**src/rtl/fetch_queue.sv**
```systemverilog
// Instruction fetch unit: PC, read-only instruction ROM and a FIFO of {instr, pc+4} entries.
// Optional macro FQ_MISALIGN_CHK_EN traps misaligned redirect targets into a sticky FAULT state.
module fetch_queue #(
  parameter int              XLEN       = 32,
  parameter int              IMEM_DEPTH = 32,
  parameter int              FQ_DEPTH   = 4,
  parameter logic [XLEN-1:0] RESET_PC   = '0
) (
  input  logic                        clk,
  input  logic                        rst_n,
  input  logic                        redirect_valid,
  input  logic [XLEN-1:0]             redirect_pc,
  input  logic                        deq_ready,
  output logic                        deq_valid,
  output logic [31:0]                 deq_instr,
  output logic [XLEN-1:0]             deq_npc,
  output logic [$clog2(FQ_DEPTH):0]   fq_count,
  output logic                        fault,
  output logic [XLEN-1:0]             fault_pc
);

  localparam int IW = $clog2(IMEM_DEPTH);
  localparam int PW = $clog2(FQ_DEPTH);
  localparam int CW = PW + 1;

  typedef enum logic {
    RUN   = 1'b0,
    FAULT = 1'b1
  } state_t;

  state_t          state_reg, state_next;
  logic [XLEN-1:0] pc_reg, pc_next;
  logic [PW-1:0]   head_reg, head_next;
  logic [PW-1:0]   tail_reg, tail_next;
  logic [CW-1:0]   count_reg, count_next;
  logic            fault_reg, fault_next;
  logic [XLEN-1:0] fault_pc_reg, fault_pc_next;

  // ROM contents are a pure function of the word index
  logic [31:0] imem [IMEM_DEPTH];
  generate
    for (genvar gi = 0; gi < IMEM_DEPTH; gi++) begin : g_imem
      assign imem[gi] = 32'hA000_0000 + 32'(gi);
    end
  endgenerate

  logic [IW-1:0] imem_idx;
  logic [31:0]   fetch_instr;
  logic [XLEN-1:0] pc_plus4;

  assign imem_idx    = pc_reg[IW+1:2];
  assign fetch_instr = imem[imem_idx];
  assign pc_plus4    = pc_reg + XLEN'(4);

  logic [31:0]     q_instr [FQ_DEPTH];
  logic [XLEN-1:0] q_npc   [FQ_DEPTH];

  logic is_run;
  logic q_full;
  logic do_deq;
  logic do_fetch;
  logic redirect_bad;
  logic [XLEN-1:0] redirect_target;

  assign is_run          = (state_reg == RUN);
  assign q_full          = (count_reg == CW'(FQ_DEPTH));
  assign deq_valid       = is_run && (count_reg != '0);
  assign do_deq          = deq_valid && deq_ready && !redirect_valid;
  assign do_fetch        = is_run && !redirect_valid && (!q_full || do_deq);
  assign redirect_target = {redirect_pc[XLEN-1:2], 2'b00};

`ifdef FQ_MISALIGN_CHK_EN
  assign redirect_bad = redirect_valid && (redirect_pc[1:0] != 2'b00);
`else
  assign redirect_bad = 1'b0;
  logic unused_redirect_lsbs;
  assign unused_redirect_lsbs = ^redirect_pc[1:0];
`endif

  always_comb begin
    state_next    = state_reg;
    pc_next       = pc_reg;
    head_next     = head_reg;
    tail_next     = tail_reg;
    count_next    = count_reg;
    fault_next    = fault_reg;
    fault_pc_next = fault_pc_reg;
    case (state_reg)
      RUN: begin
        if (redirect_valid) begin
          head_next  = '0;
          tail_next  = '0;
          count_next = '0;
          if (redirect_bad) begin
            // pc is left untouched so the faulting context stays visible
            state_next    = FAULT;
            fault_next    = 1'b1;
            fault_pc_next = redirect_pc;
          end else begin
            pc_next = redirect_target;
          end
        end else begin
          if (do_fetch) begin
            tail_next = tail_reg + PW'(1);
            pc_next   = pc_plus4;
          end
          if (do_deq) begin
            head_next = head_reg + PW'(1);
          end
          count_next = count_reg + CW'(do_fetch) - CW'(do_deq);
        end
      end
      FAULT: begin
        state_next = FAULT;
      end
      default: begin
        state_next = RUN;
      end
    endcase
  end

  always_ff @(posedge clk) begin
    if (!rst_n) begin
      state_reg    <= RUN;
      pc_reg       <= RESET_PC;
      head_reg     <= '0;
      tail_reg     <= '0;
      count_reg    <= '0;
      fault_reg    <= 1'b0;
      fault_pc_reg <= '0;
    end else begin
      state_reg    <= state_next;
      pc_reg       <= pc_next;
      head_reg     <= head_next;
      tail_reg     <= tail_next;
      count_reg    <= count_next;
      fault_reg    <= fault_next;
      fault_pc_reg <= fault_pc_next;
    end
  end

  // Entry storage needs no reset: occupancy is tracked by count_reg alone
  always_ff @(posedge clk) begin
    if (rst_n && do_fetch) begin
      q_instr[tail_reg] <= fetch_instr;
      q_npc[tail_reg]   <= pc_plus4;
    end
  end

  assign deq_instr = deq_valid ? q_instr[head_reg] : 32'h0;
  assign deq_npc   = deq_valid ? q_npc[head_reg]   : '0;
  assign fq_count  = count_reg;

`ifdef FQ_MISALIGN_CHK_EN
  assign fault    = fault_reg;
  assign fault_pc = fault_pc_reg;
`else
  assign fault    = 1'b0;
  assign fault_pc = '0;
  logic unused_fault_state;
  assign unused_fault_state = fault_reg ^ (^fault_pc_reg);
`endif

endmodule

```
**config.mk**
```make
export PLATFORM = asap7
export DESIGN_NAME = fetch_queue
export DESIGN_NICKNAME = d
export VERILOG_FILES = /design/src/rtl/fetch_queue.sv
export SDC_FILE = /design/constraint.sdc
export NUM_CORES = 1
export LEC_CHECK = 0
export BUFFER_PORTS_ARGS = -buffer_cell BUFx3_ASAP7_75t_R
export CORE_MARGIN = 3
export CORE_UTILIZATION = 45
export CORNER = TC
export DETAILED_ROUTE_END_ITERATION = 16
export HOLD_SLACK_MARGIN = 6.0
export PLACE_DENSITY_LB_ADDON = 0.1
export SYNTH_ARGS = -nofsm -noshare
export SYNTH_HDL_FRONTEND = slang
export SYNTH_SLANG_ARGS = --single-unit
```
**constraint.sdc**
```tcl
# times in ps, capacitances in fF
create_clock -name clk -period 330 [get_ports clk]
set_input_delay 99 -clock clk [delete_from_list [all_inputs] [get_ports clk]]
set_output_delay 99 -clock clk [all_outputs]
set_load 1 [all_outputs]
```
**asap7_excerpts/config.mk**
```make
# Excerpt of asap7/config.mk
# A value set with ?= is a default, which the design's own settings replace.
export DONT_USE_CELLS          = *x1p*_ASAP7* *xp*_ASAP7*
export DONT_USE_CELLS          += SDF* ICG*
export IO_PLACER_H             ?= M4
export IO_PLACER_V             ?= M5
export PLACE_DENSITY ?= 0.60
export MIN_ROUTING_LAYER       ?= M2
export MIN_CLK_ROUTING_LAYER   ?= M4
export MAX_ROUTING_LAYER       ?= M7
```
**asap7_excerpts/tech.lef**
```lef
# Excerpt of asap7/lef/asap7_tech_1x_201209.lef
LAYER M1
  TYPE ROUTING ;
  DIRECTION VERTICAL ;
  PITCH 0.036 ;
  WIDTH 0.018 ;
END M1
LAYER M2
  TYPE ROUTING ;
  DIRECTION HORIZONTAL ;
  WIDTH 0.018 ;
  PITCH 0.045 0.036 ;
END M2
LAYER M3
  TYPE ROUTING ;
  DIRECTION VERTICAL ;
  PITCH 0.036 ;
  WIDTH 0.018 ;
END M3
LAYER M4
  TYPE ROUTING ;
  DIRECTION HORIZONTAL ;
  PITCH 0.048 ;
  WIDTH 0.024 ;
END M4
LAYER M5
  TYPE ROUTING ;
  DIRECTION VERTICAL ;
  PITCH 0.048 ;
  WIDTH 0.024 ;
END M5
LAYER M6
  TYPE ROUTING ;
  DIRECTION HORIZONTAL ;
  PITCH 0.064 ;
  WIDTH 0.032 ;
END M6
LAYER M7
  TYPE ROUTING ;
  DIRECTION VERTICAL ;
  PITCH 0.064 ;
  WIDTH 0.032 ;
  TYPE ROUTING ;
  DIRECTION VERTICAL ;
END M7
# Excerpt of asap7/lef/asap7sc7p5t_28_R_1x_220121a.lef
SITE asap7sc7p5t
  CLASS CORE ;
  SIZE 0.054 BY 0.270 ;
END asap7sc7p5t
```
**asap7_excerpts/setRC.tcl**
```tcl
# Excerpt of asap7/setRC.tcl
# kohm/um and fF/um, for estimates until the routed wires are extracted.
set_layer_rc -layer M2 -resistance 4.62311E-02 -capacitance 1.84542E-01
set_layer_rc -layer M3 -resistance 3.63251E-02 -capacitance 1.53955E-01
set_layer_rc -layer M4 -resistance 2.03083E-02 -capacitance 1.89434E-01
set_layer_rc -layer M5 -resistance 1.93005E-02 -capacitance 1.71593E-01
set_layer_rc -layer M6 -resistance 1.18619E-02 -capacitance 1.76146E-01
set_layer_rc -layer M7 -resistance 1.25311E-02 -capacitance 1.47030E-01
set_wire_rc -signal -resistance 3.23151E-02 -capacitance 1.73323E-01
set_wire_rc -clock -resistance 5.13971E-02 -capacitance 1.44549E-01
```
**asap7_excerpts/cells.lib**
```liberty
/* Excerpt of the cell library that the flow read, with its values unchanged. Cells: for some kinds
   of gate, the type with the most total area after synthesis of the first run. It also covers part
   of the worst setup path after layout of the first run. Some of that path's arcs have their delay
   table, with only the index points near the path's slews and loads. Of an arc's conditions, only
   those that set its delay on the path are kept. All files have the units and conditions of the
   first. Everything else is left out. */
/* asap7/lib/NLDM/asap7sc7p5t_AO_RVT_TT_nldm_211120.lib.gz */
library (asap7sc7p5t_AO_RVT_TT_nldm_211120) {
  delay_model : table_lookup;
  capacitive_load_unit (1,ff);
  leakage_power_unit : "1pW";
  time_unit : "1ps";
  voltage_unit : "1V";
  input_threshold_pct_fall : 50;
  input_threshold_pct_rise : 50;
  nom_temperature : 25;
  nom_voltage : 0.7;
  output_threshold_pct_fall : 50;
  output_threshold_pct_rise : 50;
  slew_lower_threshold_pct_fall : 10;
  slew_lower_threshold_pct_rise : 10;
  slew_upper_threshold_pct_fall : 90;
  slew_upper_threshold_pct_rise : 90;
  operating_conditions (PVT_0P7V_25C) {
    process : 1;
    temperature : 25;
    voltage : 0.7;
  }
  cell (AO21x1_ASAP7_75t_R) {
    area : 0.08748;
    leakage_power () {
      value : 121.333;
    }
    pin (Y) {
      direction : output;
      function : "(A1 * A2) + (B)";
    }
    pin (A1) {
      direction : input;
      capacitance : 0.556025;
    }
    pin (A2) {
      direction : input;
      capacitance : 0.57002;
    }
    pin (B) {
      direction : input;
      capacitance : 0.570737;
    }
  }
}
/* asap7/lib/NLDM/asap7sc7p5t_INVBUF_RVT_TT_nldm_220122.lib.gz */
library (asap7sc7p5t_INVBUF_RVT_TT_nldm_211120) {
  lu_table_template (delay_template_7x7_x1) {
    variable_1 : input_net_transition;
    variable_2 : total_output_net_capacitance;
  }
  cell (BUFx2_ASAP7_75t_R) {
    area : 0.0729;
    leakage_power () {
      value : 136.426;
    }
    pin (Y) {
      direction : output;
      function : "A";
    }
    pin (A) {
      direction : input;
      capacitance : 0.534279;
    }
  }
  cell (BUFx3_ASAP7_75t_R) {
    area : 0.08748;
    pin (Y) {
      direction : output;
      function : "A";
      timing () {
        related_pin : "A";
        timing_sense : positive_unate;
        timing_type : combinational;
        cell_fall (delay_template_7x7_x1) {
          index_1 ("10, 20");
          index_2 ("1.44, 2.88, 5.76");
          values ( \
            "18.3329, 20.5664, 24.3236", \
            "22.0225, 24.2364, 27.9728" \
          );
        }
      }
    }
    pin (A) {
      direction : input;
      capacitance : 0.62959;
    }
  }
  cell (BUFx6f_ASAP7_75t_R) {
    area : 0.1458;
    pin (Y) {
      direction : output;
      function : "A";
      timing () {
        related_pin : "A";
        timing_sense : positive_unate;
        timing_type : combinational;
        cell_rise (delay_template_7x7_x1) {
          index_1 ("40, 80, 160");
          index_2 ("2.88, 5.76, 11.52");
          values ( \
            "24.7103, 27.1907, 31.4782", \
            "31.5073, 34.1041, 38.4662", \
            "40.4254, 43.3018, 47.886" \
          );
        }
      }
    }
    pin (A) {
      direction : input;
      capacitance : 1.20287;
    }
  }
}
/* asap7/lib/NLDM/asap7sc7p5t_OA_RVT_TT_nldm_211120.lib.gz */
library (asap7sc7p5t_OA_RVT_TT_nldm_211120) {
  lu_table_template (delay_template_7x7_x1) {
    variable_1 : input_net_transition;
    variable_2 : total_output_net_capacitance;
  }
  cell (OA211x2_ASAP7_75t_R) {
    area : 0.11664;
    leakage_power () {
      value : 158.446;
    }
    pin (Y) {
      direction : output;
      function : "(A1 * B * C) + (A2 * B * C)";
      timing () {
        related_pin : "C";
        timing_sense : positive_unate;
        timing_type : combinational;
        when : "(A1 * A2 * B)";
        cell_fall (delay_template_7x7_x1) {
          index_1 ("5, 10");
          index_2 ("1.44, 2.88");
          values ( \
            "37.0058, 41.0607", \
            "38.6479, 42.7264" \
          );
        }
      }
    }
    pin (A1) {
      direction : input;
      capacitance : 0.488092;
    }
    pin (A2) {
      direction : input;
      capacitance : 0.516908;
    }
    pin (B) {
      direction : input;
      capacitance : 0.393812;
    }
    pin (C) {
      direction : input;
      capacitance : 0.404454;
    }
  }
}
/* asap7/lib/NLDM/asap7sc7p5t_SEQ_RVT_TT_nldm_220123.lib */
library (asap7sc7p5t_SEQ_RVT_TT_nldm_220123) {
  lu_table_template (delay_template_7x7) {
    variable_1 : input_net_transition;
    variable_2 : total_output_net_capacitance;
  }
  cell (DFFHQNx1_ASAP7_75t_R) {
    area : 0.2916;
    leakage_power () {
      value : 229.737;
    }
    pin (QN) {
      direction : output;
      function : "IQN";
    }
    pin (CLK) {
      direction : input;
      capacitance : 0.474736;
    }
    pin (D) {
      direction : input;
      capacitance : 0.558822;
    }
    ff (IQN,IQNN) {
      clocked_on : "CLK";
      next_state : "!D";
    }
  }
  cell (DFFHQNx3_ASAP7_75t_R) {
    area : 0.32076;
    pin (QN) {
      direction : output;
      function : "IQN";
      timing () {
        related_pin : "CLK";
        timing_sense : non_unate;
        timing_type : rising_edge;
        cell_rise (delay_template_7x7) {
          index_1 ("10, 20");
          index_2 ("5.76, 11.52");
          values ( \
            "73.8326, 85.5842", \
            "77.0679, 88.8184" \
          );
        }
      }
    }
    pin (CLK) {
      direction : input;
      capacitance : 0.475262;
    }
    pin (D) {
      direction : input;
      capacitance : 0.55868;
    }
    ff (IQN,IQNN) {
      clocked_on : "CLK";
      next_state : "!D";
    }
  }
}
/* asap7/lib/NLDM/asap7sc7p5t_SIMPLE_RVT_TT_nldm_211120.lib.gz */
library (asap7sc7p5t_SIMPLE_RVT_TT_nldm_211120) {
  lu_table_template (delay_template_7x7_x1) {
    variable_1 : input_net_transition;
    variable_2 : total_output_net_capacitance;
  }
  cell (NAND2x1_ASAP7_75t_R) {
    area : 0.08748;
    leakage_power () {
      value : 91.2355;
    }
    pin (Y) {
      direction : output;
      function : "(!A) + (!B)";
    }
    pin (A) {
      direction : input;
      capacitance : 0.990183;
    }
    pin (B) {
      direction : input;
      capacitance : 0.990331;
    }
  }
  cell (NAND2x2_ASAP7_75t_R) {
    area : 0.1458;
    pin (Y) {
      direction : output;
      function : "(!A) + (!B)";
      timing () {
        related_pin : "B";
        timing_sense : negative_unate;
        timing_type : combinational;
        cell_fall (delay_template_7x7_x1) {
          index_1 ("5, 10, 20, 40");
          index_2 ("1.44, 2.88, 5.76");
          values ( \
            "6.6907, 8.81824, 12.998", \
            "8.28015, 10.4692, 14.6821", \
            "10.3667, 13.2746, 17.8812", \
            "13.0418, 17.0663, 23.338" \
          );
        }
      }
    }
    pin (A) {
      direction : input;
      capacitance : 1.92205;
    }
    pin (B) {
      direction : input;
      capacitance : 2.03952;
    }
  }
}
```
# --- The excerpt's cells in the synthesized netlist of the first run ---
synth_cell_usage:
  columns: ["lib_cell", "n", "total_area_um2"]
  rows:
  - ["DFFHQNx1", 179, 52.196]
  - ["AO21x1", 126, 11.022]
  - ["OA211x2", 89, 10.381]
  - ["BUFx2", 138, 10.060]
  - ["NAND2x1", 93, 8.136]
  - ["BUFx6f", 4, 0.583]
  - ["BUFx3", 1, 0.087]
  - ["types not in the excerpt (23)", 453, 41.014]
  - ["all cells", 1083, 133.480]

# --- Cell delays on the worst setup path of the routed design of the first run ---
# With extracted wires. A load is pins plus wire; the timer also models wire resistance, so a delay can differ from the table's value at that load.
layout_launch:
  path_kind: "register to output"
  launch_clk_at_ps: 86.8
layout_arcs:
  columns: ["lib_cell", "pins", "edge_in_out", "input_wire_delay_ps", "input_transition_ps", "fanout", "load_cap_fF", "arc_delay_ps"]
  rows:
  - ["DFFHQNx3", "CLK to QN", "rise to rise", 0.0, 17.5, 3, 6.73, 77.8]
  - ["BUFx6f", "A to Y", "rise to rise", 0.5, 42.0, 4, 9.63, 29.1]
  - ["BUFx16f", "A to Y", "rise to rise", 3.1, 22.9, 7, 12.76, 25.0]
  - ["NAND2x2", "B to Y", "rise to fall", 2.6, 16.3, 1, 0.51, 7.9]
  - ["OA211x2", "C to Y", "fall to fall", 0.0, 9.2, 1, 0.66, 36.2]
  - ["OA21x2", "A1 to Y", "fall to fall", 0.1, 12.8, 1, 1.28, 25.4]
  - ["BUFx3", "A to Y", "fall to fall", 0.2, 10.7, 1, 1.24, 18.3]
layout_path_end:
  t_arrival_ps: 313.1
  t_required_ps: 231.0
  setup_slack_ps: -82.1

==> results by group, run 1 <==
Status
  • Status: finished with violations
  • Failing checks: negative setup slack

Die
  • Die height: 23.2 um
  • Die W: about 23 um
  • Core footprint: 287 um2
  • Die area: approximately 540 um2
  • IO Pins: roughly 140
  • Initial Utilization: a little under half
  • FP Rows: just over 60

Yosys
  • Count of cell types in the netlist: 30
  • Post-Syn Area: between 100 and 150 um2
  • Async SR Flop Fraction: 0%
  • Sequential-to-total area share from yosys stat: between 30% and 40%
  • Main area contributors after synthesis: DFFHQNx1 39%, AO21x1 8.3%, OA211x2 7.8%, BUFx2 7.5%, NAND2x1 6.1%
  • Syn_area_per_cell: roughly 0.12 um2
  • Flops & latches, synth: between 150 and 200
  • YS warnings: 1
  • Synth top area share: roughly 39%
  • Top FF cell, synth: DFFHQNx1
  • Mapped Cells: between 1k and 1.5k
  • Post-synth top area cell: DFFHQNx1

Setup path
  • Critical setup path kind: reg -> out
  • Critical path peak fanout: 7
  • Worst path required time: 231 ps
  • CP arrival: around 310 ps
  • CP Launch Type: flop
  • CP Capture Type: primary output

Min path
  • Worst Hold Class: in -> reg

Final layout
  • Fin nets: 1220
  • Ant diodes: 0
  • Share of cells above drive strength 1: between 40% and 50%
  • Final cell count without fillers: about 1.3k
  • P&R area growth vs syn: 16.1%
  • Largest register FFs: 120
  • Fin area: between 150 and 200 um2

Clocking
  • Clock latency reported for the late side of the worst-skew pair: 89 ps
  • Cts bufs inserted: 17
  • H-tree levels: 4
  • Clock sinks: ~180
  • CTS root buf: BUFx4
  • CTS Buffer Depth: 2
  • Clock-pin slew on the worst setup and hold paths: around 20 ps
  • CTS tree: done

Timing
  • Slew Limit Fails: 0
  • RSZ-0062 raised after global routing: true
  • Final setup viols: 44
  • Rel. slew slack: about 59%
  • Fin crit share: 125%
  • Worst Slack Setup Final: -82.1 ps
  • Fin Hold WS: approximately 30 ps
  • Clk_skew: 6.72 ps
  • Max Clk Rate: approximately 2400 MHz
  • Minimum clock period: around 410 ps
  • Tightest Pin Transition: between 100 and 150 ps
  • Final hold vios: 0

Global route
  • First-pass GRT wire length: roughly 4.7 mm
  • Largest net degree at the start of global routing: 43
  • Vias in the first global route: 8000
  • Gr usage total: under 10%
  • Gr ovfl total: 0

Detailed routing
  • DR WL M4: around 330 um
  • Vias per cell: slightly below 7
  • Drt total wl: 3.16 mm
  • WL per Instance: around 2.4 um
  • DRT Pass-1 Iters: 4
  • WL M3: about 1.4 mm
  • First DRT Iteration DRCs: about 180
  • M2 WL: between 1 and 1.5 mm
  • Antenna-violating nets left: 0
  • DRC viols: 0
  • Vias: a little over 9k

Placement
  • Placer Congestion: 0.544
  • IO buf count: 74
  • Placed cell count: 1275
  • Post-DP HPWL: roughly 2.3 mm
  • Post-DP Area: between 100 and 150 um2

Power and ir drop
  • PD cells: 11900 nW/um2
  • Worst IR Drop VDD: approximately 0.0042 V
  • P_leak: 0.161 uW

Run
  • MaxCap Viol Count: 0
layout make-up:
type	instances	area [um2]
clock buffers	24	6.07
clock inverters	8	1.39
fillers	1543	133
inverters	86	3.82
multi-input cells	673	67.4
flip-flops and latches	179	52.2
well taps	124	3.62
tie cells	60	2.62
repair buffers	167	17.8
cell usage in the layout (no fill, tap or decap), drive strengths merged:
cell,n
BUF,191
OR4,12
AND3,14
AND2,83
AO32,5
NOR3,4
OR3,25
OA211,89
DFFHQN,179
OR2,16
INV,92
NOR2,60
OR5,4
OA21,72
OA31,3
TIELO,60
AO21,131
AND4,1
OAI21,23
CKINVDC,2
NAND2,93
XNOR2,9
XOR2,15
AOI21,13
OA22,1
through the flow:
step	worst slack [ps]	total power, uW	TNS, ps	utilization [%]
2_1_floorplan	-13.0	1130	-222	-
3_3_place_gp	-10.9	1180	-58.8	50.2
3_5_place_dp	-12.1	1180	-78.5	50.2
4_1_cts	-82.6	1850	-2972	53.7
5_1_grt	-93.1	1900	-3465	53.9
6_report	-82.1	1850	-2884	53.9
cells in the mapped netlist, types with 7 or more instances:
| library cell | n |
|---|---|
| OR3x1 | 25 |
| DFFHQNx1 | 179 |
| XNOR2x2 | 7 |
| OA21x2 | 72 |
| AND2x2 | 83 |
| BUFx2 | 138 |
| NAND2x1 | 93 |
| XOR2x2 | 15 |
| OAI21x1 | 23 |
| INVx1 | 86 |
| NOR2x1 | 60 |
| OR4x1 | 11 |
| OA211x2 | 89 |
| AO21x1 | 126 |
| AOI21x1 | 13 |
| OR2x2 | 16 |
| AND3x1 | 14 |
worst max-delay path, stage by stage, from the launching register on:
cell      delay, ps
DFFHQNx3         78
BUFx6f           29
BUFx16f          25
NAND2x2           8
OA211x2          36
OA21x2           25
BUFx3            18
timing repair:
action	in CTS	in global routing
gates cloned	3	1
endpoints found under the setup margin	58	87
hold buffers	0	0
pin swaps	20	13
resized for setup	17	10
setup buffers	8	2
logic make-up after synthesis:
logic type                synth area share (%)
other                                   0.0328
AOI/OAI and AO/OA                         26.1
and+or+nand+nor                           20.9
DFF                                       39.1
buffers and inverters                     10.9
xor gates and xnor gates                  2.91
worst paths after layout:
check / to / start / slack (ps) / cells after the start
worst max-delay path: deq_npc[4] / flop / -82 / 6
worst min-delay path: pc_reg[28] / redirect_pc[28] / 30 / 3
worst max register to register: q_npc[3][23] / pc_reg[4] / -5 / 6
worst min register to register: q_instr[1][4] / q_instr[1][4] / 55 / 1
layer usage:
layer | GRT usage [%] | part of all wire [%]
M2 | 15.7 | 42
M3 | 13.0 | 45
M4 | 3.48 | 11
M5 | 1.58 | 2.9
M6 | 0 | 0
M7 | 0 | 0
where the power goes:
group	switching, uW	internal, uW
Clock	271	413
Combinational	135	189
Sequential	58.2	782
Total	464	1380
(Power assumes the default switching activity.)
==> inputs of run 2 (changes only) <==
CORE_ASPECT_RATIO = 0.6   (was not set)
==> results by group, run 2 (synthesis gave the netlist of run 1 again) <==
Global route
  • Vias in the first global route: 8123
  • Gr usage total: between 6 and 7%
  • First-pass GRT wire length: 4.68 mm
  • Gr ovfl total: 0
  • Largest net degree at the start of global routing: 61

Timing
  • Slew Limit Fails: 0
  • RSZ-0062 raised after global routing: true
  • Clk_skew: roughly 6.8 ps
  • Fin Hold WS: between 40 and 50 ps
  • Rel. slew slack: 55.2%
  • Tightest Pin Transition: 143 ps
  • Worst Slack Setup Final: -75.4 ps
  • Fin crit share: 123%
  • Minimum clock period: slightly above 400 ps
  • Final hold vios: 0
  • Final setup viols: 54
  • Max Clk Rate: 2470 MHz

Die
  • Die area: around 550 um2
  • Initial Utilization: approximately 46%
  • Core footprint: approximately 290 um2
  • Die height: 19.3 um
  • Die W: 28.2 um
  • IO Pins: 137
  • FP Rows: 48

Power and ir drop
  • P_leak: between 0.15 and 0.2 uW
  • Worst IR Drop VDD: 0.00476 V
  • PD cells: 12200 nW/um2

Final layout
  • Share of cells above drive strength 1: between 40% and 50%
  • P&R area growth vs syn: 17.0%
  • Ant diodes: 0
  • Final cell count without fillers: 1302
  • Fin area: 156 um2
  • Most common cell after layout, fill and taps aside: DFFHQNx1
  • Fin nets: around 1.2k
  • Largest register FFs: 120
  • Most frequent cells in the layout: 178 x DFFHQNx1, 131 x BUFx3, 126 x AO21x1, 89 x OA211x2, 86 x NAND2x1

Detailed routing
  • DR top layer: M5
  • DR WL M4: between 300 and 400 um
  • DRC viols: 0
  • Antenna-violating nets left: 0
  • WL M3: approximately 1.4 mm
  • Vias per cell: roughly 7.3
  • DRT Pass-1 Iters: 4
  • Vias: ~9.5k
  • WL per Instance: roughly 2.5 um
  • Drt total wl: 3.27 mm
  • First DRT Iteration DRCs: 240
  • M2 WL: around 1.4 mm

Setup path
  • CP Launch Type: flop
  • Worst R2R End: q_npc[3][18]
  • Kind of cell adding the most delay to the critical path: buffers and inverters
  • CP most frequent cell: BUFx12f
  • Critical Path End: deq_npc[22]
  • Worst path bufs/invs: 4
  • Cell count along the critical path: 7
  • Worst path required time: around 230 ps
  • CP Capture Type: primary output
  • Critical path peak fanout: 7
  • Critical setup path kind: reg -> out
  • Crit-path cells: BUFx12f > BUFx12f > BUFx12f > NAND2x1 > OA211x2 > OA21x2 > BUFx3
  • RR Startpoint: pc_reg[2]
  • CP arrival: between 300 and 400 ps
  • R2R depth: 8
  • Slowest stage cell, crit path: DFFHQNx3
  • Crit-path max cell delay: 79 ps
  • Register-to-register setup slack: -8 ps

Placement
  • Post-DP Area: 144 um2
  • Pre-CTS setup slack: -7.20 ps
  • Post-DP HPWL: around 2.3 mm
  • Placed cell count: around 1.2k
  • Placer Congestion: about 0.54
  • IO buf count: 74

Clocking
  • CTS Buffer Depth: 2
  • Cts bufs inserted: 17
  • CTS tree: done
  • CTS root buf: BUFx8
  • Clock-pin slew on the worst setup and hold paths: 14 ps
  • Clock latency reported for the late side of the worst-skew pair: between 70 and 80 ps
  • H-tree levels: 4
  • Post-CTS Hold Buffers: 0
  • Clock sinks: approximately 180

Status
  • Failing checks: negative setup slack
  • Status: finished with violations

Run
  • MaxCap Viol Count: 0

Min path
  • Hold Path Stages: 3
  • Worst Hold Class: in -> reg
## run 2: how the worst min path moves through the flow
stage,start,endpoint
detailed placement,q_instr[1][0],q_instr[1][0]
finish,redirect_pc[28],pc_reg[28]
floorplan,q_instr[0][4],q_instr[0][4]
global placement,q_instr[1][1],q_instr[1][1]
CTS,redirect_pc[28],pc_reg[28]
global route,redirect_pc[28],pc_reg[28]
## run 2: cell type report
cell class / count / area, um2
Clock buffer: 24 / 6.77
Clock inverter: 8 / 0.729
Fill cell: 1534 / 131
Inverter: 86 / 3.82
Multi-Input combinational cell: 673 / 67.8
Sequential cell: 179 / 52.2
Tap cell: 96 / 2.80
Tie cell: 60 / 2.62
Timing Repair Buffer: 176 / 19.5
## run 2: tightest hold or removal path, stage by stage
cell and delay [ps]:
BUFx3 14, OAI21x1 11, AOI21x1 9
## run 2: report_power, final
group          switching (uW)  internal (uW)  leakage, uW
clock network             283            444       0.0114
logic                     137            192        0.115
registers                60.2            787       0.0404
total                     480           1420        0.167
## run 2: layer usage
layer	track usage (%)	up-vias
M5	2.05	0
M3	12.0	500
M4	2.74	121
M7	0	-
M1	-	3705
M2	17.2	5127
M6	0	0
## run 2: through the flow
step	TNS [ps]	total power [uW]	util, %
6_report	-2502	1900	54.3
5_1_grt	-3125	1950	54.3
4_1_cts	-2588	1900	53.3
3_5_place_dp	-36.3	1180	50.0
3_3_place_gp	-21.2	1180	50.0
2_1_floorplan	-222	1130	-
## run 2: repair_timing
action / 4_1_cts / 5_1_grt
endpoints found under the setup margin: 55 / 67
setup buffers: 9 / 7
gates resized for setup: 23 / 22
pin swaps: 16 / 25
gates cloned: 2 / 3
==> inputs of run 3 (changes only) <==
--- a/config.mk
+++ b/config.mk
@@ -8,5 +8,5 @@
 export BUFFER_PORTS_ARGS = -buffer_cell BUFx3_ASAP7_75t_R
 export CORE_ASPECT_RATIO = 0.6
-export CORE_MARGIN = 3
+export CORE_MARGIN = 0.75
 export CORE_UTILIZATION = 45
 export CORNER = TC
==> constraint.sdc (replaced) <==
# times in ps, capacitances in fF
create_clock -name clk -period 330 [get_ports clk]
set_input_delay 99 -clock clk [delete_from_list [all_inputs] [get_ports clk]]
set_output_delay 99 -clock clk [all_outputs]
set_load 5 [all_outputs]
==> results by group, run 3 (synthesis gave the netlist of run 1 again) <==
Power and ir drop
  • Worst IR Drop VDD: ~0.0050 V
  • Final Power: around 2000 uW
  • P_leak: 0.171 uW
  • PD cells: 12900 nW/um2

Timing
  • Worst Slack Setup Final: -80.1 ps
  • Final setup viols: between 40 and 50
  • Minimum clock period: 410 ps
  • Tightest Pin Transition: roughly 130 ps
  • Fin crit share: 124%
  • Slew Limit Fails: 0
  • Max Clk Rate: 2440 MHz
  • Final hold vios: 0
  • Fin Hold WS: around 40 ps
  • Clk_skew: roughly 8 ps
  • RSZ-0062 raised after global routing: true
  • Rel. slew slack: between 50% and 60%

Setup path
  • Worst path required time: around 230 ps
  • CP Capture Type: primary output
  • CP Launch Type: flop
  • Register-to-register setup slack: -5 ps
  • CP most frequent cell: BUFx3
  • Kind of cell adding the most delay to the critical path: flip-flops
  • Crit-path max cell delay: 81 ps
  • Critical path peak fanout: 33
  • Critical setup path kind: reg -> out
  • Worst path bufs/invs: 3
  • Slowest stage cell, crit path: DFFHQNx3
  • Crit-path cells: BUFx3 > BUFx16f > NAND2x2 > OA211x2 > OA21x2 > BUFx3
  • CP arrival: just over 300 ps

Die
  • Die area: 352 um2
  • Die W: roughly 24 um
  • Core footprint: ~300 um2
  • FP Rows: between 40 and 50
  • IO Pins: between 100 and 150
  • Initial Utilization: roughly 45%
  • Die height: 14.8 um

Final layout
  • Share of cells above drive strength 1: 42.4%
  • P&R area growth vs syn: 18.4%
  • Largest register FFs: 120
  • Most common cell after layout, fill and taps aside: DFFHQNx1
  • Fin area: around 160 um2
  • Layout Utilization: a little over half
  • Fin nets: 1219
  • Ant diodes: 0
  • Most frequent cells in the layout: 178 x DFFHQNx1, 126 x AO21x1, 99 x BUFx3, 89 x NAND2x1, 89 x OA211x2

Status
  • Failing checks: negative setup slack
  • Status: finished with violations

Placement
  • Placer Congestion: 0.541
  • Post-DP HPWL: between 1.5 and 2 mm
  • IO buf count: 74
  • Post-DP Area: roughly 140 um2
  • Pre-CTS setup slack: -3.22 ps

Global route
  • First-pass GRT wire length: 4.40 mm
  • Largest net degree at the start of global routing: between 60 and 70
  • Gr ovfl total: 0
  • Gr usage total: 10.0%
  • Vias in the first global route: a little over 8k

Detailed routing
  • DR WL M4: about 220 um
  • M2 WL: ~1.5 mm
  • Vias per cell: ~7.3
  • Antenna-violating nets left: 0
  • First DRT Iteration DRCs: roughly 240
  • WL M3: about 1.2 mm
  • Vias: around 9.4k
  • Drt total wl: 2.93 mm
  • DRT Pass-1 Iters: 4
  • DRC viols: 0
  • WL per Instance: 2.26 um

Clocking
  • Post-CTS Hold Buffers: 0
  • CTS root buf: BUFx8
  • H-tree levels: 4
  • Clock sinks: approximately 180
  • Clock latency reported for the late side of the worst-skew pair: ~81 ps
  • CTS tree: done
  • CTS Buffer Depth: 2
  • Cts bufs inserted: 17
  • Clock-pin slew on the worst setup and hold paths: 14 ps

Min path
  • Worst Hold Class: in -> reg

Run
  • MaxCap Viol Count: 0
[run 3: cell types whose count changed in the layout (fill, tap and decap cells not counted), sizes merged]
cell  before  now
BUF      200  194
INV       94   90
[run 3: final timing paths]
| check | from | to | depth (start not counted) |
|---|---|---|---|
| max | flop | deq_npc[31] | 6 |
| min | redirect_pc[28] | pc_reg[28] | 3 |
| max reg2reg | pc_reg[5] | q_npc[3][23] | 6 |
| min reg2reg | q_instr[0][0] | q_instr[0][0] | 1 |
[run 3: routing by layer]
| layer | global-route usage (%) | part of all wire, % | up-vias |
|---|---|---|---|
| M7 | 0 | 0 | - |
| M6 | 0 | 0 | 0 |
| M5 | 2.40 | 2.5 | 0 |
| M4 | 2.97 | 7.4 | 109 |
| M3 | 15.9 | 40 | 451 |
| M2 | 28.4 | 50 | 5185 |
| M1 | - | - | 3684 |
[run 3: what timing repair did]
action                                  CTS  global route
setup buffers                            12             3
resized for setup                        54            56
endpoints found under the setup margin   58            85
pin swaps                                30            25
cloned                                    3             2
[run 3: tightest hold or removal path: stages]
cell and delay (ps):
BUFx3 14, OAI21x1 11, AOI21x1 9
[run 3: power breakdown]
group / leakage (uW) / internal, uW / switching [uW]
Combinational: 0.117 / 201 / 169
Sequential: 0.0404 / 787 / 59.1
Clock: 0.0136 / 545 / 282
[run 3: final cells by class]
class                   count  area, um2
well taps                  98       2.86
fillers                  1561        136
flip-flops and latches    179       52.2
repair buffers            166       20.1
tie cells                  60       2.62
multi-input cells         673       67.6
inverters                  86       3.81
clock buffers              28       8.33
clock inverters             4      0.394
[run 3: metrics by stage]
| stage | setup TNS [ps] | std cells |
|---|---|---|
| 4_1_cts | -2732 | 1289 |
| 6_report | -2738 | 1294 |
| 3_3_place_gp | -5.61 | 1242 |
| 3_5_place_dp | -21.7 | 1242 |
| 5_1_grt | -3328 | 1294 |
| 2_1_floorplan | -222 | 1142 |
